--- config.mk ---
export PLATFORM = ihp-sg13g2
export DESIGN_NAME = bt_encoder
export DESIGN_NICKNAME = d
export VERILOG_FILES = /design/src/rtl/bt_proto_pkg.sv /design/src/rtl/bt_pkt_fifo.sv /design/src/rtl/bt_encoder.sv
export SDC_FILE = /design/constraint.sdc
export NUM_CORES = 1
export LEC_CHECK = 0
export BUFFER_PORTS_ARGS = -buffer_cell sg13g2_buf_4
export CAP_MARGIN = 5
export CORE_MARGIN = 20
export CORE_UTILIZATION = 27
export CTS_CLUSTER_DIAMETER = 80
export DETAILED_ROUTE_END_ITERATION = 12
export PLACE_DENSITY = 0.54
export SLEW_MARGIN = 30
export SYNTH_ARGS = -nofsm -noshare
export SYNTH_HDL_FRONTEND = slang
export SYNTH_SLANG_ARGS = --single-unit
--- constraint.sdc ---
create_clock -name clk -period 2.1 [get_ports clk]
set_input_delay 0.42 -clock clk [delete_from_list [all_inputs] [get_ports clk]]
set_output_delay 0.42 -clock clk [all_outputs]
set_load 0.02 [all_outputs]
--- src/rtl/bt_proto_pkg.sv ---
// Shared framing constants, state encodings and byte builders for the host-link
// encoder and decoder.
package bt_proto_pkg;

    localparam logic [1:0] HDR_PREFIX  = 2'b11;
    localparam logic [1:0] DATA_PREFIX = 2'b00;
    localparam logic [1:0] CHK_PREFIX  = 2'b10;

    localparam logic [2:0] CMD_MOVE = 3'd1;
    localparam logic [2:0] CMD_DRAW = 3'd2;
    localparam logic [2:0] CMD_PICK = 3'd3;

    localparam int unsigned PKT_W = 15;

    localparam logic [2:0] S_IDLE = 3'd0;
    localparam logic [2:0] S_HDR  = 3'd1;
    localparam logic [2:0] S_X    = 3'd2;
    localparam logic [2:0] S_Y    = 3'd3;
    localparam logic [2:0] S_CHK  = 3'd4;

    typedef struct packed {
        logic [2:0] cmd;
        logic [5:0] x;
        logic [5:0] y;
    } bt_pkt_t;

    function automatic logic [7:0] hdr_byte(input logic [2:0] cmd);
        return {HDR_PREFIX, 3'b000, cmd};
    endfunction

    function automatic logic [7:0] data_byte(input logic [5:0] v);
        return {DATA_PREFIX, v};
    endfunction

    // Checksum prefix 10 is skipped by older decoders waiting for a header.
    function automatic logic [7:0] chk_byte(input bt_pkt_t p);
        return {CHK_PREFIX, {3'b000, p.cmd} ^ p.x ^ p.y};
    endfunction

endpackage

--- src/rtl/bt_pkt_fifo.sv ---
// Synchronous packet FIFO with registered occupancy count; full/empty derive from
// the count only, so a push into a full FIFO is refused even alongside a pop.
module bt_pkt_fifo #(
    parameter int unsigned WIDTH = 15,
    parameter int unsigned DEPTH = 4
) (
    input  logic             clk,
    input  logic             reset,
    input  logic             i_push,
    input  logic [WIDTH-1:0] i_wdata,
    input  logic             i_pop,
    output logic [WIDTH-1:0] o_rdata,
    output logic             o_full,
    output logic             o_empty
);

    localparam int unsigned AW = (DEPTH > 1) ? $clog2(DEPTH) : 1;
    localparam int unsigned CW = AW + 1;
    localparam logic [AW-1:0] PTR_ONE  = AW'(1);
    localparam logic [CW-1:0] CNT_ONE  = CW'(1);
    localparam logic [CW-1:0] CNT_FULL = CW'(DEPTH);

    logic [WIDTH-1:0] r_mem [DEPTH];
    logic [AW-1:0]    r_wr_ptr;
    logic [AW-1:0]    r_rd_ptr;
    logic [CW-1:0]    r_count;
    logic             w_do_push;
    logic             w_do_pop;

    assign o_full    = (r_count == CNT_FULL);
    assign o_empty   = (r_count == '0);
    assign w_do_push = i_push & ~o_full;
    assign w_do_pop  = i_pop & ~o_empty;
    assign o_rdata   = r_mem[r_rd_ptr];

    always_ff @(posedge clk) begin
        if (w_do_push) begin
            r_mem[r_wr_ptr] <= i_wdata;
        end
    end

    // Pointers wrap naturally because DEPTH is a power of two.
    always_ff @(posedge clk) begin
        if (reset) begin
            r_wr_ptr <= '0;
            r_rd_ptr <= '0;
            r_count  <= '0;
        end else begin
            if (w_do_push) begin
                r_wr_ptr <= r_wr_ptr + PTR_ONE;
            end
            if (w_do_pop) begin
                r_rd_ptr <= r_rd_ptr + PTR_ONE;
            end
            if (w_do_push && !w_do_pop) begin
                r_count <= r_count + CNT_ONE;
            end else if (!w_do_push && w_do_pop) begin
                r_count <= r_count - CNT_ONE;
            end
        end
    end

endmodule

--- src/rtl/bt_encoder.sv ---
// Host-link packet serializer: queues {cmd, x, y} packets and streams framed bytes
// to the UART. Define BT_ENC_CHECKSUM_EN to append a fourth checksum byte per frame.
module bt_encoder
    import bt_proto_pkg::*;
#(
    parameter int unsigned FIFO_DEPTH = 4
) (
    input  logic       clk,
    input  logic       reset,
    input  logic       cmd_valid,
    output logic       cmd_ready,
    input  logic [2:0] command_id,
    input  logic [5:0] x_in,
    input  logic [5:0] y_in,
    output logic       tx_valid,
    input  logic       tx_ready,
    output logic [7:0] tx_byte,
    output logic       busy
);

    logic [2:0]       r_state;
    bt_pkt_t          r_pkt;
    logic             r_tx_valid;
    logic [7:0]       r_tx_byte;

    logic [2:0]       w_state_d;
    bt_pkt_t          w_pkt_d;
    logic             w_tx_valid_d;
    logic [7:0]       w_tx_byte_d;
    logic             w_accept;
    logic             w_last;
    logic             w_pop;
    logic             w_full;
    logic             w_empty;
    logic [PKT_W-1:0] w_rdata;
    bt_pkt_t          w_fifo_pkt;

    bt_pkt_fifo #(
        .WIDTH (PKT_W),
        .DEPTH (FIFO_DEPTH)
    ) u_fifo (
        .clk     (clk),
        .reset   (reset),
        .i_push  (cmd_valid),
        .i_wdata ({command_id, x_in, y_in}),
        .i_pop   (w_pop),
        .o_rdata (w_rdata),
        .o_full  (w_full),
        .o_empty (w_empty)
    );

    assign w_fifo_pkt = w_rdata;
    assign w_accept   = r_tx_valid & tx_ready;

    always_comb begin
        w_state_d    = r_state;
        w_pkt_d      = r_pkt;
        w_tx_valid_d = r_tx_valid;
        w_tx_byte_d  = r_tx_byte;
        w_pop        = 1'b0;
        w_last       = 1'b0;

        case (r_state)
            S_IDLE: begin
                if (!w_empty) begin
                    w_pop        = 1'b1;
                    w_pkt_d      = w_fifo_pkt;
                    w_tx_byte_d  = hdr_byte(w_fifo_pkt.cmd);
                    w_tx_valid_d = 1'b1;
                    w_state_d    = S_HDR;
                end
            end
            S_HDR: begin
                if (w_accept) begin
                    w_tx_byte_d = data_byte(r_pkt.x);
                    w_state_d   = S_X;
                end
            end
            S_X: begin
                if (w_accept) begin
                    w_tx_byte_d = data_byte(r_pkt.y);
                    w_state_d   = S_Y;
                end
            end
            S_Y: begin
                if (w_accept) begin
`ifdef BT_ENC_CHECKSUM_EN
                    w_tx_byte_d = chk_byte(r_pkt);
                    w_state_d   = S_CHK;
`else
                    w_last      = 1'b1;
`endif
                end
            end
`ifdef BT_ENC_CHECKSUM_EN
            S_CHK: begin
                if (w_accept) begin
                    w_last = 1'b1;
                end
            end
`endif
            default: begin
                w_state_d    = S_IDLE;
                w_tx_valid_d = 1'b0;
            end
        endcase

        // Final byte taken: chain straight into the next header when one is queued.
        if (w_last) begin
            if (!w_empty) begin
                w_pop       = 1'b1;
                w_pkt_d     = w_fifo_pkt;
                w_tx_byte_d = hdr_byte(w_fifo_pkt.cmd);
                w_state_d   = S_HDR;
            end else begin
                w_tx_valid_d = 1'b0;
                w_state_d    = S_IDLE;
            end
        end
    end

    always_ff @(posedge clk) begin
        if (reset) begin
            r_state    <= S_IDLE;
            r_pkt      <= '0;
            r_tx_valid <= 1'b0;
            r_tx_byte  <= 8'h00;
        end else begin
            r_state    <= w_state_d;
            r_pkt      <= w_pkt_d;
            r_tx_valid <= w_tx_valid_d;
            r_tx_byte  <= w_tx_byte_d;
        end
    end

    assign cmd_ready = ~w_full;
    assign tx_valid  = r_tx_valid;
    assign tx_byte   = r_tx_byte;
    assign busy      = (r_state != S_IDLE) | ~w_empty;

endmodule
After elaboration in Yosys (flattened, before gate mapping)
Memories as Yosys holds them, arrays and structs flattened. A register that Yosys moved wholly into a read port is not among the register bits.
Index checks and enable logic that the tools add are counted.

storage, ports and cells
  memory bits (read-only) = 0
  memories kept = 1
  output and inout port bits = 11
  input port bits = 19
  logic and storage cells = 70
  bits in latches = 0
  bits in registers = 34
  bits in writable memories = 60

cells by class
  bitwise operators = 6
  shift operators = 0
  reductions and logical operators = 10
  order comparisons = 0
  multipliers = 0
  add/sub/neg operators = 4
  div/mod/pow operators = 0
  eq/ne operators = 8
  multiplexer cells = 32

memories
  name          depth  bits a word  rd ports  clocked after Yosys merged registers in  wr ports  line               source
  u_fifo.r_mem  4      15           1         1                                        1         bt_pkt_fifo.sv:23  logic [WIDTH-1:0] r_mem [DEPTH];

operators with widths
  kind                 count
  $mux 15              4
  $mux 8               5
  $pmux 8 s3           1
  $mux 3               6
  $mux 1               12
  $pmux 3 s4           1
  $ne 3x3->1 const B   3
  $eq 3x2->1 const B   2
  $logic_not 3->1      2
  $add 2x1->2 const B  2
  $mux 2               2
  $reduce_and 4->1     1
  $add 3x1->3 const B  1
  $and 1x1->1          3
  $eq 3x1->1 const B   1
  $eq 3x3->1 const B   1
  $reduce_bool 3->1    1
  $reduce_or 3->1      1
  $sub 3x1->3 const B  1
  $logic_and 1x1->1    2
  $logic_not 1->1      2
  $ne 2x2->1 const B   1
  $not 1->1            2
  $pmux 1 s2           1
  2 further kinds      2

Longest topological paths before layout
Gate-level depths: netlist of run 1.

  depth after elaboration = 9
  gate-level depth with buffers = 8
  depth with buffers taken out = 5

Modules after synthesis
Synthesis of run 1 repeated with hierarchy kept, for this count alone.

second synthesis, totals
  cell total of the unflattened synthesis = 355
  area total of the unflattened synthesis = 8097.7 um2

by module, submodules not included
  module       instances  area an instance (um2)  sequential area each (um2)  cells an instance
  bt_pkt_fifo  1          5715.4                  3380.2                      201
  bt_encoder   1          2382.3                  1126.7                      154

Least setup slack after synthesis of run 1
No wires, ideal clock.

  path type = input-to-reg
  from = input port tx_ready
  to = register r_pkt[2] (netlist bit)
  arrival = 1081 ps
  path buffers = 1
  setup slack = 888 ps
  library setup time = 130 ps
  cell stages on the path = 6
  data required time = 1970 ps
  cells stage by stage = nand4_1 > nand2_2 > nand2_2 > buf_8 > nand2_2 > a21oi_2

on the way
  longest elaborated chain between the ends = 4

ends and longest elaborated chain
  what                  line               source
  from (decl)           bt_encoder.sv:16   input logic tx_ready,
  $and 1x1->1           bt_encoder.sv:53   assign w_accept = r_tx_valid & tx_ready;
  $mux 1                bt_encoder.sv:86   if (w_accept) begin
  $mux 1                bt_encoder.sv:63   case (r_state)
  $mux 15               bt_encoder.sv:109  if (w_last) begin
  to (signal assigned)  bt_encoder.sv:130  r_pkt <= w_pkt_d;
  to (decl)             bt_encoder.sv:22   bt_pkt_t r_pkt;

Every way passes these cells.
A chain may end at the register's enable or synchronous reset.

Worst setup path in the final report of run 1
  from = register u_fifo.r_count[2]
  to = memory u_fifo.r_mem[3][7]

on the way
  longest elaborated chain between the ends = 5

ends and longest elaborated chain
  what                          line               source
  from (decl)                   bt_pkt_fifo.sv:26  logic [CW-1:0] r_count;
  from (signal assigned)        bt_pkt_fifo.sv:56  r_count <= r_count + CNT_ONE;
  from (signal assigned)        bt_pkt_fifo.sv:58  r_count <= r_count - CNT_ONE;
  $eq 3x3->1                    bt_pkt_fifo.sv:30  assign o_full = (r_count == CNT_FULL);
  $not 1->1                     bt_pkt_fifo.sv:32  assign w_do_push = i_push & ~o_full;
  $and 1x1->1                   bt_pkt_fifo.sv:32
  $mux 1                        bt_pkt_fifo.sv:37  if (w_do_push) begin
  $mux 1 (implied by the code)  bt_pkt_fifo.sv:38  r_mem[r_wr_ptr] <= i_wdata;
  to (decl)                     bt_pkt_fifo.sv:23

Every way passes these cells.

==> results of run 1 <==
[registers in the layout, indices dropped and copies added (netlist names), named ones only]
name / cells
r_pkt: 12
u_fifo.r_mem: 60
u_fifo.r_rd_ptr: 2
u_fifo.r_count: 3
r_state: 2
u_fifo.r_wr_ptr: 2
tx_byte: 8
tx_valid: 1
[metal layers]
metal   global-route usage  vias to the layer above  part of all wire  routed length, µm
Metal1                   -                     1445                 -                  -
Metal2             0.09184                     1191              0.51               6512
Metal3             0.06846                       16              0.48               6120
Metal4                   0                        0            0.0040                 51
Metal5                   0                        -                 0                  0
[layout by cell type, fill, tap and decap left out, drive strengths merged, types with 2 or more instances in the layout]
| master | netlist | final |
|---|---|---|
| or2 | 3 | 3 |
| nor2 | 11 | 11 |
| xor2 | 3 | 3 |
| xnor2 | 3 | 3 |
| tiehi | 1 | 92 |
| mux4 | 15 | 15 |
| o21ai | 7 | 7 |
| buf | 19 | 69 |
| a21o | 4 | 4 |
| nor2b | 3 | 3 |
| a221oi | 2 | 2 |
| dfrbpq | 92 | 92 |
| a22oi | 6 | 6 |
| inv | 4 | 8 |
| nand2b | 4 | 4 |
| nand2 | 37 | 37 |
| nor3 | 4 | 4 |
| nand3 | 2 | 2 |
| mux2 | 74 | 74 |
| a21oi | 25 | 25 |
[report_power, final]
part	internal (W)	switching, W
Clock	0.00114	0.000528
Sequential	0.00301	0.000190
Combinational	0.000556	0.000371
Total	0.00471	0.00109
[path summary, 6_finish.rpt]
path,startpoint,end,slack (ps)
worst max register to register,u_fifo.r_count[2],u_fifo.r_mem[3][7],550
worst min-delay path,reset,r_state[1],290
worst max-delay path,u_fifo.r_count[2],u_fifo.r_mem[3][7],550
worst min register to register,r_pkt[7],r_pkt[7],300
[worst max-delay path: stages (launching register included)]
cell and delay (ps):
dfrbpq_1 240, nor2b_1 160, nand2b_1 110, nand3_1 110, or2_1 290, buf_1 310
mux2_1 220
[metrics by stage]
step                area (µm²)  hold WS [ps]
floorplan                 8553         277.5
global placement          8907         292.6
detailed placement        8907         299.2
global route              9678         279.7
CTS                       9678         276.5
finish                    9678         294.6
[layout make-up]
class	count	area share
Clock buffer	17	0.07743
Clock inverter	4	0.002250
Inverter	4	0.002250
Timing Repair Buffer	52	0.06449
Tie cell	92	0.06899
Multi-Input combinational cell	206	0.3189
Sequential cell	92	0.4657
[kinds of logic after synthesis]
| logic type | Yosys count |
|---|---|
| simple gates | 67 |
| xor+xnor | 6 |
| mux | 89 |
| flops | 92 |
| buf+inv | 23 |
| compound gates | 44 |
| other cells | 1 |
==> run_results.csv, run 1 <==
group,metric,value,unit
clocking,cts_resized,0,
power,p_per_area,599.6,nW/µm²
sta,setup_viol,0,
cells_and_area,post-route-util,0.3415,
yosys,synthTopCellsByCount,"dfrbpq_1, mux2_1, nand2_1, mux4_1, a21oi_1",
worst_setup_path,worstPathRequired,2280,ps
placed_design,place.gp.congestion,0.4790,
yosys,syn_area,7893,µm²
yosys,yosysWarnings,1,
placed_design,pre_cts_ws,491.0,ps
yosys,ys_types,30,
detailed_routing,viasPerCell,5.679,
clocking,cts_max_path_buffers,2,
min_path,hold_class,"in -> reg",
cells_and_area,final_cells,467,
sta,tightest_slew,498.7,ps
flow_run,max_cap_violations,0,
cells_and_area,insertedDiodeCount,0,
sta,max_freq,0.6448,GHz
clocking,insertion_delay,290,ps
global_routing,grt_use_total,0.03948,
clocking,cts_tree,"built",
power,irDropWorstVdd,38.49,mV
detailed_routing,drt_first_pass_iters,5,
clocking,cts_buffers,17,
cells_and_area,multi_input_area,3086,µm²
placed_design,port_buffers,29,
floorplan,io_pins,30,
yosys,syn_inst,322,
floorplan,rows,44,
sta,post-route-period-util,0.7385,
power,power.total,0.005803,W
detailed_routing,drt_iter0_drc,97,
sta,finalMaxSlewViolations,0,
status,status,"finished, violations left",
cells_and_area,syn_to_final_growth,22.62,%
detailed_routing,drt_wl_total,12680,µm
floorplan,die_x,211.0,µm
yosys,synth-simple-area-share,0.07471,
clocking,htreeDepth,4,
yosys,synth.largest_area_cell,"dfrbpq_1",
sta,rsz0062_at_grt,"no",
cells_and_area,fillers,1780,
clocking,cts.sinks,92,
yosys,synth_ff_type,"dfrbpq_1",
global_routing,grt_overflow,0,
sta,drv_fanout,1,
worst_setup_path,cp-start-kind,"register",
detailed_routing,routedWlPerCell,27.16,µm
worst_setup_path,cp.arrival,1730,ps
clocking,clock_tree.root_cell,"buf_8",
placed_design,hpwl,9493,µm
yosys,synth_xor_area_frac,0.01103,
sta,maxSlewHeadroom,0.8011,
global_routing,grt_max_degree,17,
clocking,post-cts-setup-buffer-count,0,
power,total_leakage_power,1227,nW
clocking,clk_pin_slew_worst_paths,30,ps
detailed_routing,drc,0,
cells_and_area,nets,484,
sta,clock_skew,4.676,ps
detailed_routing,via_count,2652,
floorplan,core_area,28340,µm²
worst_setup_path,crit_fanout,8,
placed_design,dp.cells,446,
yosys,yosysMostFrequentCell,"dfrbpq_1",
clocking,cts_hold_buf,0,
yosys,synth_compound_area_frac,0.06273,
yosys,synthTopCellsByArea,"dfrbpq_1, mux2_1, mux4_1",
sta,tns,0,ps
global_routing,grt_pass1_wl,19710,µm
detailed_routing,ant_nets,0,
global_routing,grt_pass1_vias,2920,
yosys,ys_seq_area_frac,0.5711,
floorplan,initial_core_util,0.2785,
yosys,synth_comb_area_leader,"multiplexers",
sta,finalWorstSetupSlack,549.1,ps
sta,hold_violations,0,
global_routing,antenna_found_initial,0,
floorplan,die_height,211.0,µm
worst_setup_path,rr_worst_depth,6,
yosys,synth.area.mux_share,0.2425,
min_path,holdPathStages,2,
cells_and_area,final_layout_size_suffix_gt1_frac,0.1606,
floorplan,tap_cells,0,
floorplan,die_area,44510,µm²
status,violations,"fanout limit",
yosys,ys_seq_elements,92,
worst_setup_path,criticalPathCategory,"reg -> reg",
yosys,synth.avg_cell_area,24.51,µm²
sta,period_minus_slack,1551,ps
yosys,netlist.area_leader.share,0.5711,
cells_and_area,regArea,4507,µm²
worst_setup_path,critPathCaptureType,"register",
(Power assumes the default switching activity.)
==> run 2: changes to the inputs <==
==> constraint.sdc (replaced) <==
create_clock -name clk -period 1.59 [get_ports clk]
set_input_delay 0.318 -clock clk [delete_from_list [all_inputs] [get_ports clk]]
set_output_delay 0.318 -clock clk [all_outputs]
set_load 0.02 [all_outputs]
==> run 2 against run 1 <==
  * The run still ends with fanout limit unresolved
  * Critical endpoint is now busy
  * Via count down 2.1%
  * Final area grew 0.58%
  * First-iteration DRC count fell by 52%
  * Routed wire length fell by 2.4%
  * Die area stayed put
  * Global-route usage barely moved
  * Largest power group unchanged
==> run_results.csv, run 2 (same netlist as run 1, synthesis figures left out) <==
group,metric,value,unit
cells_and_area,fillers,1774,
global_routing,grt_max_degree,17,
detailed_routing,via_count,2595,
worst_setup_path,crit_fanout,8,
detailed_routing,routedWlPerCell,26.45,µm
clocking,clock_tree.root_cell,"buf_8",
floorplan,rows,44,
clocking,cts_buffers,17,
placed_design,place.gp.congestion,0.4766,
detailed_routing,drt_wl_total,12380,µm
floorplan,die_x,211.0,µm
sta,tns,0,ps
global_routing,grt_use_total,0.03961,
clocking,cts_max_path_buffers,2,
clocking,clk_pin_slew_worst_paths,30,ps
cells_and_area,layout_common_cells,"dfrbpq_1, tiehi, mux2_1",
flow_run,max_cap_violations,0,
placed_design,hpwl,9481,µm
global_routing,grt_overflow,0,
detailed_routing,ant_nets,0,
power,p_per_area,788.3,nW/µm²
worst_setup_path,cp-start-kind,"register",
worst_setup_path,worstSetupStartpoint,"r_state[0]",
sta,post-route-period-util,0.8379,
detailed_routing,viasPerCell,5.545,
status,violations,"fanout limit",
worst_setup_path,cp.arrival,1010,ps
floorplan,die_area,44510,µm²
sta,tightest_slew,341.5,ps
cells_and_area,largest_reg_flops,60,
cells_and_area,insertedDiodeCount,0,
worst_setup_path,critPathCaptureType,"primary output",
worst_setup_path,r2r_start,"tx_valid",
min_path,hold_class,"in -> reg",
cells_and_area,largest_register,"u_fifo.r_mem",
sta,whs,181.3,ps
global_routing,grt_pass1_wl,19920,µm
placed_design,port_buffers,29,
detailed_routing,drt_iter0_drc,47,
placed_design,pre_cts_ws,160.2,ps
status,status,"finished, violations left",
power,total_leakage_power,1225,nW
worst_setup_path,r2r_setup_slack,280,ps
floorplan,die_height,211.0,µm
floorplan,tap_cells,0,
global_routing,use_metal4,0,
cells_and_area,nets,485,
sta,finalMaxSlewViolations,0,
clocking,cts_resized,0,
cells_and_area,final_layout_size_suffix_gt1_frac,0.1774,
sta,max_freq,0.7506,GHz
clocking,cts_hold_buf,0,
sta,clock_skew,4.720,ps
global_routing,grt_use_metal3,0.06769,
worst_setup_path,cp-endpoint,"busy",
global_routing,top_usage_layer,"Metal2",
power,irDropWorstVdd,62.82,mV
worst_setup_path,criticalPathCategory,"reg -> out",
floorplan,core_area,28340,µm²
global_routing,grt_pass1_vias,2923,
worst_setup_path,worstPathRequired,1270,ps
clocking,insertion_delay,290,ps
sta,rsz0062_at_grt,"no",
worst_setup_path,worstReg2RegEnd,"u_fifo.r_count[0]",
global_routing,use_metal2,0.09342,
worst_setup_path,rr_worst_depth,6,
sta,setup_viol,0,
detailed_routing,drc,0,
clocking,cts.sinks,92,
sta,period_minus_slack,1332,ps
sta,hold_violations,0,
floorplan,io_pins,30,
floorplan,initial_core_util,0.2785,
clocking,post-cts-setup-buffer-count,0,
detailed_routing,drt_first_pass_iters,4,
cells_and_area,syn_to_final_growth,23.33,%
clocking,cts_tree,"built",
sta,maxSlewHeadroom,0.8638,
sta,finalWorstSetupSlack,257.7,ps
clocking,htreeDepth,4,
sta,drv_fanout,1,
global_routing,antenna_found_initial,0,
[run 2: changes by cell type in the layout (fill, tap and decap cells not counted), sizes merged]
| cell | before | now |
|---|---|---|
| buf | 69 | 70 |
[run 2: cell type report]
cell class | count | area, µm² | area share
Timing Repair Buffer | 53 | 680.4 | 0.06990
Clock buffer | 17 | 749.3 | 0.07698
Sequential cell | 92 | 4507 | 0.4630
Tie cell | 92 | 667.7 | 0.06859
Inverter | 4 | 21.77 | 0.002237
Clock inverter | 4 | 21.77 | 0.002237
Multi-Input combinational cell | 206 | 3086 | 0.3171
[run 2: routing by layer]
metal	vias to the layer above	share of wire	wire length [µm]
Metal1	1441	-	-
Metal2	1144	0.52	6459
Metal3	10	0.48	5896
Metal4	0	0.0019	24
Metal5	-	0	0
[run 2: how the worst min path moves through the flow]
stage,to,slack [ps],cells after the start,start
floorplan,r_pkt[0],280,2,r_pkt[0]
CTS,r_state[1],160,2,reset
global placement,r_pkt[9],290,2,r_pkt[9]
detailed placement,r_pkt[6],300,2,r_pkt[6]
finish,r_state[1],180,2,reset
global route,tx_valid,170,2,reset
[run 2: metrics by stage]
step	power, W	util	instances	cell area [µm²]
2_1_floorplan	0.005175	-	413	8553
5_1_grt	0.007995	0.3435	468	9734
3_5_place_dp	0.005532	0.3163	447	8963
6_report	0.007674	0.3435	468	9734
4_1_cts	0.007760	0.3435	468	9734
3_3_place_gp	0.005508	0.3163	447	8963
[run 2: power breakdown]
part	switching [W]	internal, W	total (W)
clock network	0.000689	0.00151	0.00220
registers	0.000258	0.00398	0.00424
logic	0.000488	0.000748	0.00124
total	0.00143	0.00624	0.00767
[run 2: worst max-delay path, stage by stage (launching register included)]
cell and delay (ps):
dfrbpq_1 180, buf_1 130, or2_1 200, or2_1 130
buf_4 90
==> run 3: changes to the inputs <==
==> constraint.sdc (replaced) <==
create_clock -name clk -period 1.3 [get_ports clk]
set_input_delay 0.26 -clock clk [delete_from_list [all_inputs] [get_ports clk]]
set_output_delay 0.26 -clock clk [all_outputs]
set_load 0.02 [all_outputs]
==> run 3 against run 2 <==
  * The flow still finishes with violations (fanout limit)
  * Cell count is 2.4% higher
  * Combinational power is 28% higher
  * Register-to-register slack worse by 190 ps
  * Non-clock buffer count is 11 higher
  * Routed wire length is 5.3% higher
  * Via count is 3.2% higher
  * Sequential power is 22% higher
  * Worst hold slack worse by 51 ps
  * Final area is 1.2% higher
==> run_results.csv, run 3 (same netlist as run 1, synthesis figures left out) <==
group,metric,value,unit
cells_and_area,final_cells,479,
clocking,cts_buffers,17,
cells_and_area,syn_to_final_growth,24.85,%
detailed_routing,drt_wl_total,13040,µm
detailed_routing,routedWlPerCell,27.22,µm
power,total_leakage_power,1220,nW
floorplan,die_area,44510,µm²
cells_and_area,largest_register,"u_fifo.r_mem",
sta,maxSlewHeadroom,0.8875,
status,violations,"fanout limit",
clocking,cts_tree,"built",
flow_run,max_cap_violations,0,
worst_setup_path,critPathCaptureType,"register",
sta,tightest_slew,282.1,ps
power,p_int,0.007676,W
status,status,"finished, violations left",
clocking,insertion_delay,300,ps
sta,clock_skew,3.042,ps
sta,tns,0,ps
sta,rsz0062_at_grt,"no",
worst_setup_path,crit_fanout,8,
min_path,hold_class,"in -> reg",
sta,drv_fanout,1,
placed_design,dp.cells,455,
floorplan,die_x,211.0,µm
global_routing,grt_max_degree,17,
worst_setup_path,worstPathRequired,1480,ps
power,p_sw_frac,0.1908,
power,pwr-share-comb,0.167,
power,p_per_area,962.8,nW/µm²
power,clockPowerShare,0.286,
sta,setup_viol,0,
detailed_routing,drt_iter0_drc,84,
floorplan,die_height,211.0,µm
worst_setup_path,cp-start-kind,"register",
clocking,cts.sinks,92,
sta,hold_violations,0,
floorplan,rows,44,
clocking,clk_pin_slew_worst_paths,30,ps
detailed_routing,drt_first_pass_iters,4,
cells_and_area,nets,496,
sta,post-route-period-util,0.9330,
detailed_routing,ant_nets,0,
global_routing,antenna_found_initial,0,
placed_design,port_buffers,29,
power,pwr-share-seq,0.546,
power,irDropWorstVdd,6.814,mV
sta,whs,129.9,ps
detailed_routing,via_count,2678,
clocking,cts_max_path_buffers,2,
placed_design,place.gp.congestion,0.4822,
clocking,clock_tree.root_cell,"buf_8",
detailed_routing,drc,0,
placed_design,hpwl,9927,µm
cells_and_area,insertedDiodeCount,0,
worst_setup_path,cp.arrival,1390,ps
cells_and_area,final_layout_size_suffix_gt1_frac,0.1858,
power,switching_power,0.001811,W
global_routing,grt_pass1_vias,2960,
clocking,htreeDepth,4,
detailed_routing,viasPerCell,5.591,
sta,finalMaxSlewViolations,0,
sta,max_freq,0.8245,GHz
cells_and_area,layout_common_cells,"tiehi, dfrbpq_1, mux2_1",
floorplan,tap_cells,0,
floorplan,io_pins,30,
global_routing,grt_overflow,0,
worst_setup_path,criticalPathCategory,"reg -> reg",
global_routing,grt_pass1_wl,20350,µm
cells_and_area,largest_reg_flops,60,
floorplan,initial_core_util,0.2785,
floorplan,core_area,28340,µm²
sta,period_minus_slack,1213,ps
cells_and_area,layout_commonest_cell,"tiehi",
power,power.total,0.009488,W
global_routing,grt_use_total,0.04118,
## run 3: layout make-up
| type | count | area [µm²] |
|---|---|---|
| Tie cell | 92 | 667.7 |
| Clock buffer | 17 | 749.3 |
| Timing Repair Buffer | 64 | 796.5 |
| Clock inverter | 4 | 21.77 |
| Inverter | 4 | 21.77 |
| Sequential cell | 92 | 4509 |
| Multi-Input combinational cell | 206 | 3088 |
| Fill cell | 1777 | 18490 |
## run 3: timing repair
item | 4_1_cts | 5_1_grt
setup endpoints to repair | 1 | 17
hold buffers | 0 | 0
pin swaps | 1 | 3
cloned | 0 | 0
resized for setup | 2 | 2
setup buffers | 2 | 3
## run 3: final timing paths
kind	to	start	cells after the start	slack, ps
worst max register to register	u_fifo.r_mem[0][7]	u_fifo.r_count[0]	6	90
worst min-delay path	r_state[1]	reset	2	130
worst min register to register	r_pkt[6]	r_pkt[6]	2	300
worst max-delay path	u_fifo.r_mem[0][7]	u_fifo.r_count[0]	6	90
## run 3: routing by layer
metal | routed length (µm) | GRT usage | part of all wire
Metal2 | 6843 | 0.09898 | 0.52
Metal3 | 6064 | 0.06892 | 0.47
Metal4 | 129 | 0 | 0.0099
Metal5 | 0 | 0 | 0
## run 3: per-stage QoR
step | util | instance area [µm²] | worst slack [ps]
finish | 0.3477 | 9854 | 87.09
global route | 0.3477 | 9854 | 7.708
CTS | 0.3467 | 9827 | 39.22
detailed placement | 0.3194 | 9052 | 60.65
global placement | 0.3194 | 9052 | 77.72
floorplan | - | 8553 | 124.6
## run 3: power groups by stage
| stage | clock network (W) | logic, W | registers [W] |
|---|---|---|---|
| after global routing | 0.00289 | 0.00174 | 0.00525 |
| after global placement | 0 | 0.00156 | 0.00521 |
| final | 0.00272 | 0.00159 | 0.00518 |
| after detailed placement | 0 | 0.00158 | 0.00523 |
| after CTS | 0.00278 | 0.00160 | 0.00520 |
| after floorplan | 0 | 0.00122 | 0.00511 |
## run 3: critical path: stages, from the launching register on
cell      delay (ps)
dfrbpq_2         190
buf_1            100
nand2b_1          80
o21ai_1          150
nor3_2           160
buf_2            210
mux2_1           200
